This design was run with modified .lib files in place of the original ASAP7 PDK's. Gate delays, capacitances and power were changed (see the excerpt below), so these are not the results of the original ASAP7. The PDK's .lef, .gds and wire RC files are unchanged.

## src/rtl/sd_rx_drain_ctrl.sv

```systemverilog
`default_nettype none
// ============================================================================
// Module   : sd_rx_drain_ctrl
// Brief    : Drains the SD receive FIFO into memory, one req/ack write per word.
// Revision : 1.0 - initial release
// ============================================================================
module sd_rx_drain_ctrl #(
    parameter int AW = 32,
    parameter int CW = 16
) (
    input  logic          rclk,
    input  logic          rst,
    input  logic          start,
    input  logic          abort,
    input  logic [AW-1:0] base_addr,
    input  logic [CW-1:0] word_cnt,
    input  logic          fifo_empty,
    input  logic          fifo_full,
    input  logic [31:0]   fifo_q,
    output logic          fifo_rd,
    output logic          m_req,
    output logic [AW-1:0] m_addr,
    output logic [31:0]   m_data,
    input  logic          m_ack,
    output logic          busy,
    output logic          done,
    output logic          overrun,
    output logic [CW-1:0] words_left
);

    localparam logic [2:0] c_IDLE  = 3'd0;
    localparam logic [2:0] c_FETCH = 3'd1;
    localparam logic [2:0] c_LATCH = 3'd2;
    localparam logic [2:0] c_WRITE = 3'd3;
    localparam logic [2:0] c_DONE  = 3'd4;

    logic [2:0]    r_state;
    logic [2:0]    w_next;
    logic [AW-1:0] r_addr;
    logic [CW-1:0] r_left;
    logic [31:0]   r_data;
    logic          r_overrun;
    logic          w_load;
    logic          w_wr_accept;

    assign w_load      = (r_state == c_IDLE) && start;
    assign w_wr_accept = (r_state == c_WRITE) && m_ack;

    always_ff @(posedge rclk or posedge rst) begin
        if (rst) begin
            r_state <= c_IDLE;
        end else begin
            r_state <= w_next;
        end
    end

    always_comb begin
        w_next = r_state;
        case (r_state)
            c_IDLE: begin
                if (start) begin
                    w_next = (word_cnt == '0) ? c_DONE : c_FETCH;
                end
            end
            c_FETCH: begin
                if (!fifo_empty) begin
                    w_next = c_LATCH;
                end
            end
            c_LATCH: w_next = c_WRITE;
            c_WRITE: begin
                if (m_ack) begin
                    w_next = (r_left == CW'(1)) ? c_DONE : c_FETCH;
                end
            end
            c_DONE:  w_next = c_IDLE;
            default: w_next = c_IDLE;
        endcase
        // Abort wins over every transition out of a busy state.
        if (abort && (r_state != c_IDLE)) begin
            w_next = c_IDLE;
        end
    end

    always_comb begin
        fifo_rd = (r_state == c_FETCH) && !fifo_empty;
        m_req   = (r_state == c_WRITE);
        busy    = (r_state != c_IDLE);
        done    = (r_state == c_DONE);
    end

    // An ack coinciding with abort still advances addr/left.
    always_ff @(posedge rclk or posedge rst) begin
        if (rst) begin
            r_addr    <= '0;
            r_left    <= '0;
            r_data    <= '0;
            r_overrun <= 1'b0;
        end else begin
            if (w_load) begin
                r_addr    <= {base_addr[AW-1:2], 2'b00};
                r_left    <= word_cnt;
                r_overrun <= 1'b0;
            end else begin
                if ((r_state != c_IDLE) && fifo_full) begin
                    r_overrun <= 1'b1;
                end
                if (r_state == c_LATCH) begin
                    r_data <= fifo_q;
                end
                if (w_wr_accept) begin
                    r_addr <= r_addr + AW'(4);
                    r_left <= r_left - CW'(1);
                end
            end
        end
    end

    assign m_addr     = r_addr;
    assign m_data     = r_data;
    assign overrun    = r_overrun;
    assign words_left = r_left;

endmodule
`default_nettype wire

```

## config.mk

```make
export PLATFORM = asap7
export DESIGN_NAME = sd_rx_drain_ctrl
export DESIGN_NICKNAME = d
export VERILOG_FILES = /design/src/rtl/sd_rx_drain_ctrl.sv
export SDC_FILE = /design/constraint.sdc
export NUM_CORES = 1
export LEC_CHECK = 0
export BUFFER_PORTS_ARGS = -buffer_cell BUFx2_ASAP7_75t_R
export CORE_MARGIN = 3
export CORE_UTILIZATION = 34
export CORNER = WC
export DETAILED_ROUTE_END_ITERATION = 16
export PLACE_DENSITY = 0.68
export SETUP_SLACK_MARGIN = 40.0
export SLEW_MARGIN = 20
export SYNTH_ARGS = -nofsm -noshare
export SYNTH_HDL_FRONTEND = slang
export SYNTH_SLANG_ARGS = --single-unit
export WC_NLDM_LIB_FILES = /design/modified/asap7sc7p5t_AO_RVT_SS_nldm_211120.lib /design/modified/asap7sc7p5t_INVBUF_RVT_SS_nldm_220122.lib /design/modified/asap7sc7p5t_OA_RVT_SS_nldm_211120.lib /design/modified/asap7sc7p5t_SIMPLE_RVT_SS_nldm_211120.lib /design/modified/asap7sc7p5t_SEQ_RVT_SS_nldm_220123.lib
```

## constraint.sdc

```tcl
# times in ps, capacitances in fF
create_clock -name rclk -period 860 [get_ports rclk]
set_input_delay 43 -clock rclk [delete_from_list [all_inputs] [get_ports rclk]]
set_output_delay 43 -clock rclk [all_outputs]
set_load 1 [all_outputs]
```

## asap7_excerpts/config.mk

```make
# Excerpt of asap7/config.mk
# A value set with ?= is a default, which the design's own settings replace.
export DONT_USE_CELLS          = *x1p*_ASAP7* *xp*_ASAP7*
export DONT_USE_CELLS          += SDF* ICG*
export IO_PLACER_H             ?= M4
export IO_PLACER_V             ?= M5
export PLACE_DENSITY ?= 0.60
export MIN_ROUTING_LAYER       ?= M2
export MIN_CLK_ROUTING_LAYER   ?= M4
export MAX_ROUTING_LAYER       ?= M7
```

## asap7_excerpts/tech.lef

```lef
# Excerpt of asap7/lef/asap7_tech_1x_201209.lef
LAYER M1
  TYPE ROUTING ;
  DIRECTION VERTICAL ;
  PITCH 0.036 ;
  WIDTH 0.018 ;
END M1
LAYER M2
  TYPE ROUTING ;
  DIRECTION HORIZONTAL ;
  WIDTH 0.018 ;
  PITCH 0.045 0.036 ;
END M2
LAYER M3
  TYPE ROUTING ;
  DIRECTION VERTICAL ;
  PITCH 0.036 ;
  WIDTH 0.018 ;
END M3
LAYER M4
  TYPE ROUTING ;
  DIRECTION HORIZONTAL ;
  PITCH 0.048 ;
  WIDTH 0.024 ;
END M4
LAYER M5
  TYPE ROUTING ;
  DIRECTION VERTICAL ;
  PITCH 0.048 ;
  WIDTH 0.024 ;
END M5
LAYER M6
  TYPE ROUTING ;
  DIRECTION HORIZONTAL ;
  PITCH 0.064 ;
  WIDTH 0.032 ;
END M6
LAYER M7
  TYPE ROUTING ;
  DIRECTION VERTICAL ;
  PITCH 0.064 ;
  WIDTH 0.032 ;
  TYPE ROUTING ;
  DIRECTION VERTICAL ;
END M7
# Excerpt of asap7/lef/asap7sc7p5t_28_R_1x_220121a.lef
SITE asap7sc7p5t
  CLASS CORE ;
  SIZE 0.054 BY 0.270 ;
END asap7sc7p5t
```

## asap7_excerpts/setRC.tcl

```tcl
# Excerpt of asap7/setRC.tcl
# Resistance in kohm and capacitance in fF, per um of wire. Final timing uses extracted values instead.
set_layer_rc -layer M2 -resistance 4.62311E-02 -capacitance 1.84542E-01
set_layer_rc -layer M3 -resistance 3.63251E-02 -capacitance 1.53955E-01
set_layer_rc -layer M4 -resistance 2.03083E-02 -capacitance 1.89434E-01
set_layer_rc -layer M5 -resistance 1.93005E-02 -capacitance 1.71593E-01
set_layer_rc -layer M6 -resistance 1.18619E-02 -capacitance 1.76146E-01
set_layer_rc -layer M7 -resistance 1.25311E-02 -capacitance 1.47030E-01
set_wire_rc -signal -resistance 3.23151E-02 -capacitance 1.73323E-01
set_wire_rc -clock -resistance 5.13971E-02 -capacitance 1.44549E-01
```

## asap7_excerpts/modified/cells.lib

```liberty
/* modified .lib: these are not the original PDK's values */
/* An excerpt, not the whole library; the values are the modified ones that the flow read. Cells:
   for some kinds of gate, the type with the most total area after synthesis of run 1. It also
   covers part of the worst setup path after synthesis of run 1. Delay tables are given for some
   arcs of that path, cut to the rows and columns near its slews and loads. Of an arc's conditions,
   only those that set its delay on the path are kept. Further tables are examples, with their first
   few index points only. All files have the units and conditions of the first. Other cells,
   attributes and tables are omitted. */
/* /design/modified/asap7sc7p5t_AO_RVT_SS_nldm_211120.lib (modified) */
library (asap7sc7p5t_AO_RVT_SS_nldm_211120) {
  delay_model : table_lookup;
  capacitive_load_unit (1,ff);
  leakage_power_unit : "1pW";
  time_unit : "1ps";
  voltage_unit : "1V";
  nom_voltage : 0.63;
  lu_table_template (delay_template_7x7_x1) {
    variable_1 : input_net_transition;
    variable_2 : total_output_net_capacitance;
  }
  cell (AO21x1_ASAP7_75t_R) {
    area : 0.08748;
    leakage_power () {
      value : 2185.93;
    }
    pin (Y) {
      direction : output;
      function : "(A1 * A2) + (B)";
    }
    pin (A1) {
      direction : input;
      capacitance : 0.375589;
    }
    pin (A2) {
      direction : input;
      capacitance : 0.385624;
    }
    pin (B) {
      direction : input;
      capacitance : 0.386273;
    }
  }
  cell (AO221x1_ASAP7_75t_R) {
    area : 0.1458;
    pin (Y) {
      direction : output;
      function : "(A1 * A2) + (B1 * B2) + (C)";
      timing () {
        related_pin : "B1";
        timing_sense : positive_unate;
        timing_type : combinational;
        when : "(A1 * !A2 * B2 * !C)";
        cell_fall (delay_template_7x7_x1) {
          index_1 ("10, 20");
          index_2 ("0.72, 1.44");
          values ( \
            "42.0644, 47.5008", \
            "44.2975, 49.745" \
          );
        }
      }
    }
    pin (A1) {
      direction : input;
      capacitance : 0.319123;
    }
    pin (A2) {
      direction : input;
      capacitance : 0.295408;
    }
    pin (B1) {
      direction : input;
      capacitance : 0.353069;
    }
    pin (B2) {
      direction : input;
      capacitance : 0.329275;
    }
    pin (C) {
      direction : input;
      capacitance : 0.326963;
    }
  }
}
/* /design/modified/asap7sc7p5t_INVBUF_RVT_SS_nldm_220122.lib (modified) */
library (asap7sc7p5t_INVBUF_RVT_SS_nldm_211120) {
  lu_table_template (delay_template_7x7_x1) {
    variable_1 : input_net_transition;
    variable_2 : total_output_net_capacitance;
  }
  power_lut_template (power_template_7x7_x1) {
    variable_1 : input_transition_time;
    variable_2 : total_output_net_capacitance;
  }
  cell (BUFx2_ASAP7_75t_R) {
    area : 0.0729;
    leakage_power () {
      value : 1791.61;
    }
    pin (Y) {
      direction : output;
      function : "A";
      timing () {
        related_pin : "A";
        timing_sense : positive_unate;
        timing_type : combinational;
        cell_fall (delay_template_7x7_x1) {
          index_1 ("5, 10, 20, 40, 80, 160");
          index_2 ("1.44, 2.88, 5.76, 11.52");
          values ( \
            "32.3975, 37.8346, 47.0772, 63.9974", \
            "34.3304, 39.75, 49.0057, 65.9431", \
            "38.5613, 44.0002, 53.2434, 70.2108", \
            "46.7874, 52.2352, 61.4417, 78.2331", \
            "59.7707, 65.5797, 75.1404, 92.2", \
            "76.7458, 83.1774, 93.2394, 110.738" \
          );
        }
      }
      internal_power () {
        related_pin : "A";
        rise_power (power_template_7x7_x1) {
          index_1 ("5, 10");
          index_2 ("1.44, 2.88");
          values ( \
            "0.112286, 0.1174", \
            "0.110734, 0.115677" \
          );
        }
      }
    }
    pin (A) {
      direction : input;
      capacitance : 0.49637;
    }
  }
  cell (INVx1_ASAP7_75t_R) {
    area : 0.04374;
    leakage_power () {
      value : 700.086;
    }
    pin (Y) {
      direction : output;
      function : "!A";
      timing () {
        related_pin : "A";
        timing_sense : negative_unate;
        timing_type : combinational;
        cell_rise (delay_template_7x7_x1) {
          index_1 ("5, 10");
          index_2 ("0.72, 1.44");
          values ( \
            "12.8175, 18.8641", \
            "15.1001, 21.1884" \
          );
        }
      }
      internal_power () {
        related_pin : "A";
        rise_power (power_template_7x7_x1) {
          index_1 ("5, 10, 20");
          index_2 ("0.72, 1.44");
          values ( \
            "0.131353, 0.133381", \
            "0.127599, 0.130489", \
            "0.123296, 0.125294" \
          );
        }
      }
    }
    pin (A) {
      direction : input;
      capacitance : 0.54404;
    }
  }
}
/* /design/modified/asap7sc7p5t_OA_RVT_SS_nldm_211120.lib (modified) */
library (asap7sc7p5t_OA_RVT_SS_nldm_211120) {
  lu_table_template (delay_template_7x7_x1) {
    variable_1 : input_net_transition;
    variable_2 : total_output_net_capacitance;
  }
  cell (OA21x2_ASAP7_75t_R) {
    area : 0.10206;
    leakage_power () {
      value : 2820.12;
    }
    pin (Y) {
      direction : output;
      function : "(A1 * B) + (A2 * B)";
      timing () {
        related_pin : "A1";
        timing_sense : positive_unate;
        timing_type : combinational;
        cell_rise (delay_template_7x7_x1) {
          index_1 ("5, 10");
          index_2 ("1.44, 2.88");
          values ( \
            "41.3703, 49.3193", \
            "43.4679, 51.4279" \
          );
        }
      }
    }
    pin (A1) {
      direction : input;
      capacitance : 0.471965;
    }
    pin (A2) {
      direction : input;
      capacitance : 0.49949;
    }
    pin (B) {
      direction : input;
      capacitance : 0.489079;
    }
  }
}
/* /design/modified/asap7sc7p5t_SIMPLE_RVT_SS_nldm_211120.lib (modified) */
library (asap7sc7p5t_SIMPLE_RVT_SS_nldm_211120) {
  lu_table_template (delay_template_7x7_x1) {
    variable_1 : input_net_transition;
    variable_2 : total_output_net_capacitance;
  }
  cell (AND4x1_ASAP7_75t_R) {
    area : 0.10206;
    leakage_power () {
      value : 2102.77;
    }
    pin (Y) {
      direction : output;
      function : "(A * B * C * D)";
      timing () {
        related_pin : "A";
        timing_sense : positive_unate;
        timing_type : combinational;
        cell_rise (delay_template_7x7_x1) {
          index_1 ("5, 10, 20");
          index_2 ("0.72, 1.44");
          values ( \
            "34.8726, 40.6705", \
            "35.7969, 41.5741", \
            "37.8856, 43.6679" \
          );
        }
      }
    }
    pin (A) {
      direction : input;
      capacitance : 0.425857;
    }
    pin (B) {
      direction : input;
      capacitance : 0.393425;
    }
    pin (C) {
      direction : input;
      capacitance : 0.390628;
    }
    pin (D) {
      direction : input;
      capacitance : 0.40539;
    }
  }
  cell (NAND2x1_ASAP7_75t_R) {
    area : 0.08748;
    leakage_power () {
      value : 1142.29;
    }
    pin (Y) {
      direction : output;
      function : "(!A) + (!B)";
      timing () {
        related_pin : "A";
        timing_sense : negative_unate;
        timing_type : combinational;
        cell_rise (delay_template_7x7_x1) {
          index_1 ("5, 10, 20");
          index_2 ("0.72, 1.44, 2.88");
          values ( \
            "19.0212, 25.0526, 36.8612", \
            "21.1105, 27.1937, 39.0513", \
            "25.606, 31.6522, 43.5102" \
          );
        }
      }
    }
    pin (A) {
      direction : input;
      capacitance : 0.952646;
    }
    pin (B) {
      direction : input;
      capacitance : 0.952177;
    }
  }
  cell (NOR2x1_ASAP7_75t_R) {
    area : 0.08748;
    leakage_power () {
      value : 1650.09;
    }
    pin (Y) {
      direction : output;
      function : "(!A * !B)";
      timing () {
        related_pin : "A";
        timing_sense : negative_unate;
        timing_type : combinational;
        cell_rise (delay_template_7x7_x1) {
          index_1 ("5, 10, 20");
          index_2 ("0.72, 1.44");
          values ( \
            "15.4786, 20.6402", \
            "17.2902, 22.4902", \
            "20.4264, 25.6652" \
          );
        }
      }
    }
    pin (A) {
      direction : input;
      capacitance : 0.864989;
    }
    pin (B) {
      direction : input;
      capacitance : 0.879202;
    }
  }
  cell (OR3x1_ASAP7_75t_R) {
    area : 0.08748;
    leakage_power () {
      value : 1153.67;
    }
    pin (Y) {
      direction : output;
      function : "(A) + (B) + (C)";
    }
    pin (A) {
      direction : input;
      capacitance : 0.61508;
    }
    pin (B) {
      direction : input;
      capacitance : 0.572211;
    }
    pin (C) {
      direction : input;
      capacitance : 0.572795;
    }
  }
  cell (OR4x1_ASAP7_75t_R) {
    area : 0.10206;
    pin (Y) {
      direction : output;
      function : "(A) + (B) + (C) + (D)";
      timing () {
        related_pin : "B";
        timing_sense : positive_unate;
        timing_type : combinational;
        cell_fall (delay_template_7x7_x1) {
          index_1 ("40, 80, 160");
          index_2 ("0.72, 1.44, 2.88, 5.76");
          values ( \
            "95.7916, 105.828, 121.907, 148.523", \
            "108.208, 118.481, 134.73, 161.38", \
            "126.456, 136.975, 153.914, 181.568" \
          );
        }
      }
    }
    pin (A) {
      direction : input;
      capacitance : 0.620467;
    }
    pin (B) {
      direction : input;
      capacitance : 0.571066;
    }
    pin (C) {
      direction : input;
      capacitance : 0.566555;
    }
    pin (D) {
      direction : input;
      capacitance : 0.58794;
    }
  }
  cell (TIEHIx1_ASAP7_75t_R) {
    area : 0.04374;
    leakage_power () {
      value : 1.50093;
    }
    pin (H) {
      direction : output;
      function : "1";
    }
  }
  cell (XNOR2x2_ASAP7_75t_R) {
    area : 0.16038;
    leakage_power () {
      value : 5247.94;
    }
    pin (Y) {
      direction : output;
      function : "(A * B) + (!A * !B)";
      timing () {
        related_pin : "A";
        timing_sense : positive_unate;
        timing_type : combinational;
        when : "B";
        cell_rise (delay_template_7x7_x1) {
          index_1 ("5, 10, 20");
          index_2 ("1.44, 2.88");
          values ( \
            "35.4485, 41.9905", \
            "36.9196, 43.464", \
            "39.8191, 46.3515" \
          );
        }
      }
    }
    pin (A) {
      direction : input;
      capacitance : 0.974366;
    }
    pin (B) {
      direction : input;
      capacitance : 0.927494;
    }
  }
}
/* /design/modified/asap7sc7p5t_SEQ_RVT_SS_nldm_220123.lib (modified) */
library (asap7sc7p5t_SEQ_RVT_SS_nldm_220123) {
  lu_table_template (delay_template_7x7) {
    variable_1 : input_net_transition;
    variable_2 : total_output_net_capacitance;
  }
  power_lut_template (passive_power_template_7x1) {
    variable_1 : input_transition_time;
  }
  cell (DFFASRHQNx1_ASAP7_75t_R) {
    area : 0.37908;
    leakage_power () {
      value : 5005.49;
    }
    pin (QN) {
      direction : output;
      function : "IQN";
      timing () {
        related_pin : "CLK";
        timing_sense : non_unate;
        timing_type : rising_edge;
        cell_fall (delay_template_7x7) {
          index_1 ("5, 10");
          index_2 ("2.88, 5.76");
          values ( \
            "103.894, 124.444", \
            "105.75, 126.286" \
          );
        }
      }
    }
    pin (CLK) {
      direction : input;
      capacitance : 0.433982;
      internal_power () {
        when : "(!D * !RESETN * !SETN * !QN)";
        rise_power (passive_power_template_7x1) {
          index_1 ("5, 10");
          values ( \
            "0.290807, 0.288654" \
          );
        }
      }
    }
    pin (D) {
      direction : input;
      capacitance : 0.527811;
    }
    pin (RESETN) {
      direction : input;
      capacitance : 0.704025;
    }
    pin (SETN) {
      direction : input;
      capacitance : 1.02641;
    }
    ff (IQN,IQNN) {
      clear : "!SETN";
      clocked_on : "CLK";
      next_state : "!D";
      preset : "!RESETN";
    }
  }
}
```

The following results are with the modified .lib, not the original.
# After elaboration in Yosys (flattened, before gate mapping)
# Cells that the tools add are included.
[classes] add_sub_neg=2 n_mul=0 div_mod_pow=0 order_cmp=0 eq_ne=8 shift=0 muxes=13 bitwise_logic=1 n_reduce_logical=13
[ops] operator="32-bit two-way mux" count=2
[ops] operator="32-bit by 3-bit adder with 32-bit output (second input constant)" count=1
[ops] operator="16-bit two-way mux" count=2
[ops] operator="3-bit two-way mux" count=6
[ops] operator="16-bit by 1-bit == test with 1-bit output (second input constant)" count=1
[ops] operator="16-bit logical NOT" count=1
[ops] operator="16-bit by 1-bit subtractor with 16-bit output (second input constant)" count=1
[ops] operator="3-bit case mux with 4 select lines" count=1
[ops] operator="3-bit by 2-bit == test with 1-bit output (second input constant)" count=2
[ops] operator="1-bit logical AND" count=5
[ops] operator="2-bit nonzero test" count=2
[ops] operator="3-bit by 1-bit == test with 1-bit output (second input constant)" count=1
[ops] operator="3-bit == test (second input constant)" count=1
[ops] operator="3-bit logical NOT" count=1
[ops] operator="3-bit by 1-bit inequality test with 1-bit output (second input constant)" count=1
[ops] operator="3-bit by 2-bit inequality test with 1-bit output (second input constant)" count=1
[ops] operator="3-bit inequality test (second input constant)" count=1
[ops] operator="3-bit AND reduction" count=1
[ops] operator="3-bit nonzero test" count=1
[ops] operator="1-bit two-way mux" count=2
[ops] operator="2-bit AND reduction" count=1
[ops] operator="1-bit logical NOT" count=1
[ops] operator="1-bit NOT" count=1
[totals] ff_bits=84 latchBits=0 ramBits=0 rom_bits=0 inputBits=87 word_cells=42 memories=0

# Logic depth before layout (Yosys ltp)
# Gate-level depths: netlist of run 1.
[logic_depth] depth_word=5 ltp_mapped=8

# Least setup slack after synthesis of run 1
# Ideal clock, no wire load.
[synth_path] path_kind="register to register" from="reg r_addr[2], in the netlist m_addr[2]" to="reg r_addr[25], in the netlist m_addr[25]" setup_time_ps=11.6 t_arrival_ps=675.0 required_ps=848.4 path_slack_ps=173.4 stages_incl_launch_ff=8 synth_period_minus_slack_ps=686.6 path_cell_list="DFFASRHQNx1 > OR4x2 > OR4x1 > BUFx2 > OR4x1 > AO21x1 > AO221x1 > BUFx2"
[synth_between] elab_chain_cells=3
[synth_rtl] element="from (decl)" line="39" rtl="logic [AW-1:0] r_addr;"
[synth_rtl] element="from (signal assigned)" line="101" rtl="r_addr <= {base_addr[AW-1:2], 2'b00};"
[synth_rtl] element="from (signal assigned)" line="112" rtl="r_addr <= r_addr + AW'(4);"
[synth_rtl] element="32-bit by 3-bit adder with 32-bit output" line="112"
[synth_rtl] element="32-bit two-way mux" line="111" rtl="if (w_wr_accept) begin"
[synth_rtl] element="32-bit two-way mux" line="100" rtl="if (w_load) begin"
# No other way between the ends. The select of a mux whose other input is x is not followed.
# A chain may end at the register's enable or synchronous reset.

# Worst setup path in the final report of run 1
[layout_path] from="reg r_addr[2], in the netlist m_addr[2]" to="reg r_addr[31], in the netlist m_addr[31]"
# The elaborated chain is that of the path after synthesis.

# Use of the excerpt's cells after synthesis of run 1
[synth_cell_usage] cell="DFFASRHQNx1" count=82 total_area_um2=31.085
[synth_cell_usage] cell="BUFx2" count=66 total_area_um2=4.811
[synth_cell_usage] cell="INVx1" count=93 total_area_um2=4.068
[synth_cell_usage] cell="OA21x2" count=38 total_area_um2=3.878
[synth_cell_usage] cell="AO21x1" count=40 total_area_um2=3.499
[synth_cell_usage] cell="NAND2x1" count=40 total_area_um2=3.499
[synth_cell_usage] cell="OR3x1" count=21 total_area_um2=1.837
[synth_cell_usage] cell="AND4x1" count=16 total_area_um2=1.633
[synth_cell_usage] cell="AO221x1" count=10 total_area_um2=1.458
[synth_cell_usage] cell="OR4x1" count=14 total_area_um2=1.429
[synth_cell_usage] cell="NOR2x1" count=12 total_area_um2=1.050
[synth_cell_usage] cell="XNOR2x2" count=4 total_area_um2=0.642
[synth_cell_usage] cell="TIEHIx1" count=1 total_area_um2=0.044
[synth_cell_usage] cell="other types (17)" count=93 total_area_um2=10.687
[synth_cell_usage] cell="total" count=530 total_area_um2=69.620

# Slew, load and delay along the worst setup path after synthesis of run 1
# Ideal clock, no wire load.
[synth_path_start] path_kind="register to register" launch_clk_at_ps=0.0
[synth_arcs] cell="DFFASRHQNx1" arc="CLK to QN" edge_in_out="rise to fall" input_transition_ps=0.0 output_load_fF=3.36 arc_delay_ps=105.5 out_arrival_ps=105.5
[synth_arcs] cell="OR4x2" arc="A to Y" edge_in_out="fall to fall" input_transition_ps=64.6 output_load_fF=4.18 arc_delay_ps=143.0 out_arrival_ps=248.4
[synth_arcs] cell="OR4x1" arc="B to Y" edge_in_out="fall to fall" input_transition_ps=68.3 output_load_fF=3.92 arc_delay_ps=140.6 out_arrival_ps=389.0
[synth_arcs] cell="BUFx2" arc="A to Y" edge_in_out="fall to fall" input_transition_ps=86.8 output_load_fF=7.68 arc_delay_ps=82.4 out_arrival_ps=471.4
[synth_arcs] cell="OR4x1" arc="B to Y" edge_in_out="fall to fall" input_transition_ps=54.5 output_load_fF=0.39 arc_delay_ps=95.6 out_arrival_ps=567.0
[synth_arcs] cell="AO21x1" arc="A2 to Y" edge_in_out="fall to fall" input_transition_ps=31.6 output_load_fF=0.35 arc_delay_ps=33.4 out_arrival_ps=600.4
[synth_arcs] cell="AO221x1" arc="B1 to Y" edge_in_out="fall to fall" input_transition_ps=11.9 output_load_fF=0.50 arc_delay_ps=40.8 out_arrival_ps=641.2
[synth_arcs] cell="BUFx2" arc="A to Y" edge_in_out="fall to fall" input_transition_ps=16.9 output_load_fF=0.52 arc_delay_ps=33.8 out_arrival_ps=675.0
[synth_capture] t_arrival_ps=675.0 required_ps=848.4 path_slack_ps=173.4

The following results are with the modified .lib, not the original.
==> reports/metrics.yaml, run 1 <==
status:
  status: "completed"
setup_path:
  max_stage_delay_ps: 155
  worst_setup_path_end_kind: "register"
  path_cells: "OR4x2 -> OR4x1 -> BUFx3 -> OR3x1 -> OA211x2 -> OR3x1"
  path_class: "register to register"
  slowest_stage: "OR4x2"
  cp-start-kind: "register"
  ff2ff_setup_slack_ps: 117
  arrival_ps: 848
  cp_max_fo: 8
  cpMostUsedCell: "OR3x1"
  r2r_cells: 6
  required_ps: 965
  crit_start: "m_addr[2]"
  crit_buf_inv: 1
  critPathTopFamily: "simple AND/OR/NAND/NOR gates"
  r2r-end: "m_addr[31]"
  rr_startpoint: "m_addr[2]"
min_path:
  whs_endpoint: "m_data[26]"
  min-delay-start: "fifo_q[26]"
  hold_path_class: "input pin to register"
  holdPathStages: 3
route:
  drt_iter0_markers: 189
  drc_errors: 0
  wl_m2_um: 779
  avgViaCountPerCell: 6.56
  drt-pass1-iter-count: 4
  via_count: 6180
  ant_nets: 0
  wl_um: 2170
  dr_wl_m3_um: 834
  wl_m4_um: 424
  wl_per_cell_um: 2.30
final_layout:
  fin_nets: 920
  fin_area_um2: 94.7
  final_core_util_pct: 47.3
  antenna_cells: 0
  drive_gt1_share_pct: 43.2
  syn_to_final_growth_pct: 36.1
pwr:
  peakVddDrop_uv: 1320
  switching_power_w: 0.000183
  pwr-share-clk_pct: 11.3
  p_leak_nw: 984
  pwr-share-comb_pct: 45.4
  powerDensity_mw_per_mm2: 6080
  swShare_pct: 31.7
  seqPwrFrac_pct: 43.4
  p_int_w: 0.000393
clock_tree:
  cts.sinks: 82
  h-tree-depth: 3
  cts.clk_slew.worst_paths_ps: 45
  insertion_delay_ps: 111
  cts_setup_buffers: 0
  cts_tree: "built"
  cts_root_buf: "BUFx4"
  cts_buffer_depth: 2
  numCtsBuffers: 9
sta:
  whs_ps: 9.37
  fmax_ghz: 1.35
  finalCriticalPeriod_ps: 743
  hold_viol: 0
  grt_setup_unrepaired: "false"
  drv_slew: 0
  fin_setup_tns_ps: 0
  period_share_pct: 86.4
  worstMarginPinSlew_ps: 192
  max_slew_margin_pct: 39.9
  setup_viol: 0
  fin_skew_ps: 7.69
global_routing:
  m2_usage_pct: 13.5
  grt.overflow.total: 0
  grt_pass1_vias: 5523
  grt_pass1_wl_um: 3170
  gr-usage-m3_pct: 9.70
  top_usage_layer: "M2"
  track_usage_pct: 6.12
  grt_util_m4_pct: 4.69
  grt_max_degree: 83
place:
  port_buffers: 167
  gp_congestion: 0.563
  placed_area_um2: 84.6
  post-dp-hpwl_um: 1630
floorplan:
  placementRows: 52
  start_util_pct: 34.8
  dieArea_um2: 412
  core_um2: 200
  ioPinCount: 172
  die_w_um: 20.3
  die_h_um: 20.3
synthesis:
  synth_top_cell_by_area: "DFFASRHQNx1"
  synth_area_leaders: "DFFASRHQNx1, BUFx2, INVx1, OA21x2, AO21x1"
  synth_most_common_cell: "INVx1"
  synthFlopType: "DFFASRHQNx1"
  ys_seq_area_share_pct: 44.6
  syn_area_per_cell_um2: 0.131
  synth_top_area_share_pct: 44.6
  synth.cell_area_um2: 69.6
  synth_common_cells: "INVx1, DFFASRHQNx1, BUFx2, AO21x1, NAND2x1"
  async_reset_ff_share_pct: 100
  synth_seq_cells: 82
  ys_warn_count: 1
  synthCells: 530
  yosysUniqueCellTypes: 30
run:
  cap_violations: 0
## stage by stage
step | instances | worst slack [ps] | total power [W]
2_1_floorplan | 612 | 173 | 0.000454
3_3_place_gp | 827 | 130 | 0.000509
5_1_grt | 942 | 98.1 | 0.000601
3_5_place_dp | 827 | 126 | 0.000511
4_1_cts | 929 | 122 | 0.000579
6_report | 942 | 117 | 0.000576
## layout make-up
type	count	area (um^2)
Fill cell	1039	105
Clock inverter	1	0.0729
Tap cell	104	3.03
Inverter	93	4.11
Clock buffer	15	2.30
Tie cell	84	3.67
Multi-Input combinational cell	287	29.6
Sequential cell	82	31.1
Timing Repair Buffer	276	20.9
## flip-flops by register name (all words and copies together) (netlist names)
name,count
words_left,16
m_data,32
overrun,1
r_state,3
m_addr,30
## how the worst max path moves through the flow
stage / endpoint / slack (ps) / cells past startpoint
final: m_addr[31] / 117 / 6
after global routing: m_addr[31] / 98 / 6
after CTS: m_addr[31] / 122 / 6
after detailed placement: m_addr[31] / 126 / 6
after global placement: m_addr[31] / 130 / 6
after floorplan: m_addr[25] / 173 / 7
## tightest hold or removal path: cells and delay by family
family | cells | cell delay, ps
compound gates | 1 | 48
buf+inv | 2 | 58
## cell usage in the layout, fill, tap and decap left out, drive strengths merged, types with 9 or more instances in the layout
cell / netlist / routed
DFFASRHQN: 82 / 82
TIEHI: 1 / 82
OA211: 9 / 9
AO221: 10 / 10
AO32: 23 / 23
INV: 93 / 94
OA21: 38 / 38
AND3: 11 / 11
OR4: 15 / 15
BUF: 66 / 291
AND4: 16 / 16
OR2: 9 / 9
OR3: 21 / 21
NAND2: 40 / 40
AO21: 40 / 40
NOR2: 12 / 12
## cell families (layout without fill, tap and decap cells)
logic type | after synthesis | after routing | share of synthesized area [%]
AOI/OAI and AO/OA | 140 | 140 | 22.2
DFF | 82 | 82 | 44.6
buffers and inverters | 159 | 385 | 12.8
other | 2 | 84 | 0.126
xor gates and xnor gates | 4 | 4 | 0.921
and+or+nand+nor | 143 | 143 | 19.4
## power by group through the flow
stage,clock network (W),registers [W],logic [W]
2_1_floorplan,0,0.000247,0.000207
5_1_grt,0.0000688,0.000253,0.000278
3_5_place_dp,0,0.000253,0.000258
6_report,0.0000649,0.000250,0.000262
4_1_cts,0.0000661,0.000249,0.000263
3_3_place_gp,0,0.000253,0.000256
## what timing repair did
item / CTS / global route
gates resized for setup: 0 / 0
hold buffers: 86 / 11
hold endpoints to repair: 73 / 16
## layer usage
metal | share of wire (%) | up-vias
M1 | - | 2311
M2 | 36 | 3280
M3 | 38 | 522
M4 | 20 | 67
M5 | 6.0 | 0
M6 | 0 | 0
M7 | 0 | -
No activity file was read; power rests on OpenSTA's default activity.
==> run 2: changes to the inputs <==
--- a/config.mk
+++ b/config.mk
@@ -10,7 +10,6 @@
 export CORE_UTILIZATION = 34
 export CORNER = WC
 export DETAILED_ROUTE_END_ITERATION = 16
-export PLACE_DENSITY = 0.68
 export SETUP_SLACK_MARGIN = 40.0
 export SLEW_MARGIN = 20
 export SYNTH_ARGS = -nofsm -noshare
The following results are with the modified .lib, not the original.
==> reports/metrics.yaml, run 2 (synthesized netlist as in run 1, its figures left out) <==
status:
  status: "completed"
clock_tree:
  h-tree-depth: 3
  numCtsBuffers: 9
  hold_buffers: 84
  cts_setup_buffers: 0
  cts_tree: "built"
  cts.sinks: 82
  cts_buffer_depth: 2
  cts_resized: 0
  cts_root_buf: "BUFx4"
  insertion_delay_ps: 111
  cts.clk_slew.worst_paths_ps: 46
route:
  drc_errors: 0
  dr_wl_m3_um: 897
  wl_per_cell_um: 2.36
  drt-pass1-iter-count: 4
  ant_nets: 0
  drt_iter0_markers: 195
  wl_um: 2210
  wl_m4_um: 342
  via_count: 6210
  wl_m2_um: 805
  avgViaCountPerCell: 6.63
  top_layer_used: "M5"
final_layout:
  syn_to_final_growth_pct: 35.1
  drive_gt1_share_pct: 42.8
  n_fill_cell: 1032
  largest_register_ffs: 32
  multi_input_area_um2: 29.6
  antenna_cells: 0
  ff_latch_area_um2: 31.1
  layout_commonest_cell: "BUFx2"
  fin_nets: 914
  instances_no_fill: 936
  final_cell_mix: "BUFx2, INVx1, DFFASRHQNx1, TIEHIx1"
sta:
  hold_viol: 0
  fin_skew_ps: 7.68
  max_slew_margin_pct: 41.5
  drv_slew: 0
  finalCriticalPeriod_ps: 754
  whs_ps: 8.91
  fin_ws_ps: 106
  worstMarginPinSlew_ps: 187
  fin_setup_tns_ps: 0
  grt_setup_unrepaired: "false"
  setup_viol: 0
  period_share_pct: 87.7
  fmax_ghz: 1.33
floorplan:
  core_um2: 200
  dieArea_um2: 412
  ioPinCount: 172
  placementRows: 52
  start_util_pct: 34.8
  die_w_um: 20.3
  die_h_um: 20.3
pwr:
  switching_power_w: 0.000182
  peakVddDrop_uv: 1590
  seqPwrFrac_pct: 43.7
  p_leak_nw: 974
  powerDensity_mw_per_mm2: 6090
  p_int_w: 0.000391
  pwr-share-clk_pct: 10.9
  swShare_pct: 31.7
  pwr-share-comb_pct: 45.4
setup_path:
  max_stage_delay_ps: 166
  cp-start-kind: "register"
  slowest_stage: "OR4x1"
  worst_setup_path_end_kind: "register"
  cp.depth: 6
  r2r_cells: 6
  path_cells: "OR4x2 -> OR4x1 -> BUFx3 -> OR3x1 -> OA211x2 -> OR3x1"
  cp_max_fo: 8
  critPathTopFamily: "simple AND/OR/NAND/NOR gates"
  arrival_ps: 859
  required_ps: 964
  path_class: "register to register"
  crit_buf_inv: 1
  cpMostUsedCell: "OR3x1"
place:
  dp.cells: 827
  gp_congestion: 0.533
  pre_cts_slack_ps: 114
  port_buffers: 167
  post-dp-hpwl_um: 1720
min_path:
  holdPathStages: 3
  hold_path_class: "input pin to register"
run:
  cap_violations: 0
global_routing:
  grt_pass1_wl_um: 3240
  grt.overflow.total: 0
  track_usage_pct: 6.23
  grt_max_degree: 65
  grt_pass1_vias: 5674
[run 2: final cells by class]
class | instances | area share, %
Sequential cell | 82 | 33.0
Multi-Input combinational cell | 287 | 31.4
Timing Repair Buffer | 270 | 21.6
Inverter | 93 | 4.37
Tie cell | 84 | 3.91
Tap cell | 104 | 3.22
Clock buffer | 15 | 2.34
Clock inverter | 1 | 0.0775
[run 2: final timing paths]
| path | slack (ps) | start | end |
|---|---|---|---|
| hold reg to reg | 106 | overrun | overrun |
| setup / recovery | 106 | m_addr[2] | m_addr[27] |
| max in group asynchronous | 572 | rst | m_data[13] |
| setup reg to reg | 106 | m_addr[2] | m_addr[27] |
| min in group asynchronous | 10 | rst | m_data[14] |
| hold / removal | 9 | base_addr[8] | m_addr[8] |
[run 2: worst reg2reg max path, stage delays in order, from the launching register on]
cell and delay, ps:
DFFASRHQNx1 124, OR4x2 153, OR4x1 167, BUFx3 74
OR3x1 80, OA211x2 75, OR3x1 74
[run 2: power groups by stage]
stage / sequential, W / clock, W / combinational [W]
3_5_place_dp: 0.000254 / 0 / 0.000258
3_3_place_gp: 0.000253 / 0 / 0.000256
6_report: 0.000250 / 0.0000622 / 0.000260
5_1_grt: 0.000254 / 0.0000664 / 0.000278
4_1_cts: 0.000250 / 0.0000636 / 0.000263
2_1_floorplan: 0.000247 / 0 / 0.000207
[run 2: per-layer routing]
metal / track usage (%) / up-vias
M4: 4.07 / 79
M5: 3.00 / 0
M1: - / 2299
M7: 0 / -
M6: 0 / 0
M2: 13.4 / 3391
M3: 10.5 / 441
[run 2: metrics by stage]
| step | utilization [%] | area [um^2] | power (W) |
|---|---|---|---|
| 6_report | 47.0 | 94.1 | 0.000573 |
| 5_1_grt | 47.0 | 94.1 | 0.000599 |
| 4_1_cts | 46.5 | 93.0 | 0.000577 |
| 3_5_place_dp | 42.3 | 84.6 | 0.000512 |
| 3_3_place_gp | 42.3 | 84.6 | 0.000508 |
| 2_1_floorplan | - | 73.2 | 0.000454 |
==> run 3: changes to the inputs <==
==> constraint.sdc (replaced) <==
# times in ps, capacitances in fF
create_clock -name rclk -period 810 [get_ports rclk]
set_input_delay 40.5 -clock rclk [delete_from_list [all_inputs] [get_ports rclk]]
set_output_delay 40.5 -clock rclk [all_outputs]
set_load 1 [all_outputs]
The following results are with the modified .lib, not the original.
==> reports/metrics.yaml, run 3 (synthesized netlist as in run 1, its figures left out) <==
final_layout:
  syn_to_final_growth_pct: 38.6
  drive_gt1_share_pct: 44.7
  fin_nets: 943
  antenna_cells: 0
  final_cell_mix: "BUFx2, INVx1, DFFASRHQNx1, TIEHIx1"
  layout_commonest_cell: "BUFx2"
  largest_register_ffs: 32
  instances_no_fill: 965
  final_core_util_pct: 48.2
pwr:
  swShare_pct: 32.2
  p_int_w: 0.000418
  pwr-share-comb_pct: 45.3
  seqPwrFrac_pct: 43.1
  pwr-share-clk_pct: 11.6
  powerDensity_mw_per_mm2: 6400
  p_leak_nw: 1010
  switching_power_w: 0.000198
  peakVddDrop_uv: 1420
global_routing:
  track_usage_pct: 6.35
  grt_max_degree: 65
  grt_pass1_vias: 5866
  grt_pass1_wl_um: 3310
  grt.overflow.total: 0
place:
  gp_congestion: 0.520
  dp.cells: 828
  port_buffers: 167
  post-dp-hpwl_um: 1700
setup_path:
  arrival_ps: 812
  rr_startpoint: "m_addr[2]"
  worst_setup_path_end_kind: "register"
  path_cells: "OR4x2 -> OR4x1 -> OR5x1 -> OA211x2 -> OR3x1"
  path_class: "register to register"
  required_ps: 918
  slowest_stage: "OR4x1"
  crit_start: "m_addr[2]"
  max_stage_delay_ps: 146
  cp-start-kind: "register"
  cp_max_fo: 6
floorplan:
  start_util_pct: 34.8
  core_um2: 200
  die_w_um: 20.3
  die_h_um: 20.3
  ioPinCount: 172
  dieArea_um2: 412
  placementRows: 52
route:
  ant_nets: 0
  top_layer_used: "M5"
  avgViaCountPerCell: 6.58
  dr_wl_m3_um: 953
  drc_errors: 0
  wl_um: 2270
  via_count: 6346
  drt_iter0_markers: 209
  wl_m2_um: 810
  wl_m4_um: 356
  wl_per_cell_um: 2.35
  drt-pass1-iter-count: 4
sta:
  hold_viol: 0
  max_slew_margin_pct: 43.1
  fmax_ghz: 1.42
  setup_viol: 0
  finalCriticalPeriod_ps: 704
  drv_slew: 0
  fin_setup_tns_ps: 0
  fin_skew_ps: 8.13
  worstMarginPinSlew_ps: 182
  period_share_pct: 86.9
  grt_setup_unrepaired: "false"
clock_tree:
  cts_root_buf: "BUFx4"
  insertion_delay_ps: 113
  numCtsBuffers: 9
  h-tree-depth: 3
  cts.sinks: 82
  cts.clk_slew.worst_paths_ps: 49
  cts_setup_buffers: 0
  cts_buffer_depth: 2
  cts_tree: "built"
min_path:
  hold_path_class: "input pin to register"
  min-delay-start: "base_addr[2]"
status:
  status: "completed"
run:
  cap_violations: 0
[run 3: final timing paths]
path | end | slack (ps) | depth (start not counted)
setup / recovery | m_addr[24] | 106 | 5
hold reg to reg | overrun | 105 | 2
hold / removal | m_addr[2] | 6 | 4
min in group asynchronous | m_data[16] | 41 | 5
setup reg to reg | m_addr[24] | 106 | 5
max in group asynchronous | m_addr[27] | 565 | 7
[run 3: critical path: cells and delay by family, from the launching register on]
kind,cells,cell delay (ps)
compound gates,1,80
flops,1,127
simple gates,4,490
[run 3: power by group through the flow]
stage               Clock [W]  Combinational (W)  Sequential, W
CTS                 0.0000731           0.000280       0.000266
global placement            0           0.000271       0.000268
floorplan                   0           0.000219       0.000262
detailed placement          0           0.000274       0.000270
finish              0.0000716           0.000280       0.000266
global route        0.0000760           0.000298       0.000270
[run 3: through the flow]
stage | total power (W) | hold slack [ps] | instance area (um^2) | worst slack, ps
6_report | 0.000617 | 5.51 | 96.5 | 106
5_1_grt | 0.000644 | -0.257 | 96.5 | 93.1
4_1_cts | 0.000619 | 0.335 | 94.1 | 107
3_5_place_dp | 0.000543 | 82.8 | 84.7 | 113
3_3_place_gp | 0.000540 | 82.7 | 84.7 | 118
2_1_floorplan | 0.000482 | 46.0 | 73.2 | 123
[run 3: repair_timing]
| action | CTS | global route |
|---|---|---|
| hold endpoints to repair | 128 | 28 |
| resized for setup | 0 | 0 |
| hold buffers | 96 | 21 |
[run 3: per-layer routing]
layer	global-route usage, %	vias to the layer above
M7	0	-
M6	0	0
M5	2.85	0
M4	4.04	75
M3	11.0	459
M2	13.5	3455
M1	-	2357
[run 3: layout make-up]
cell class              instances  area (um^2)
clock buffers                  12         2.00
clock inverters                 4        0.423
fillers                       993          104
inverters                      93         4.11
multi-input cells             287         29.6
flip-flops and latches         82         31.1
well taps                     104         3.03
tie cells                      84         3.67
repair buffers                299         22.6
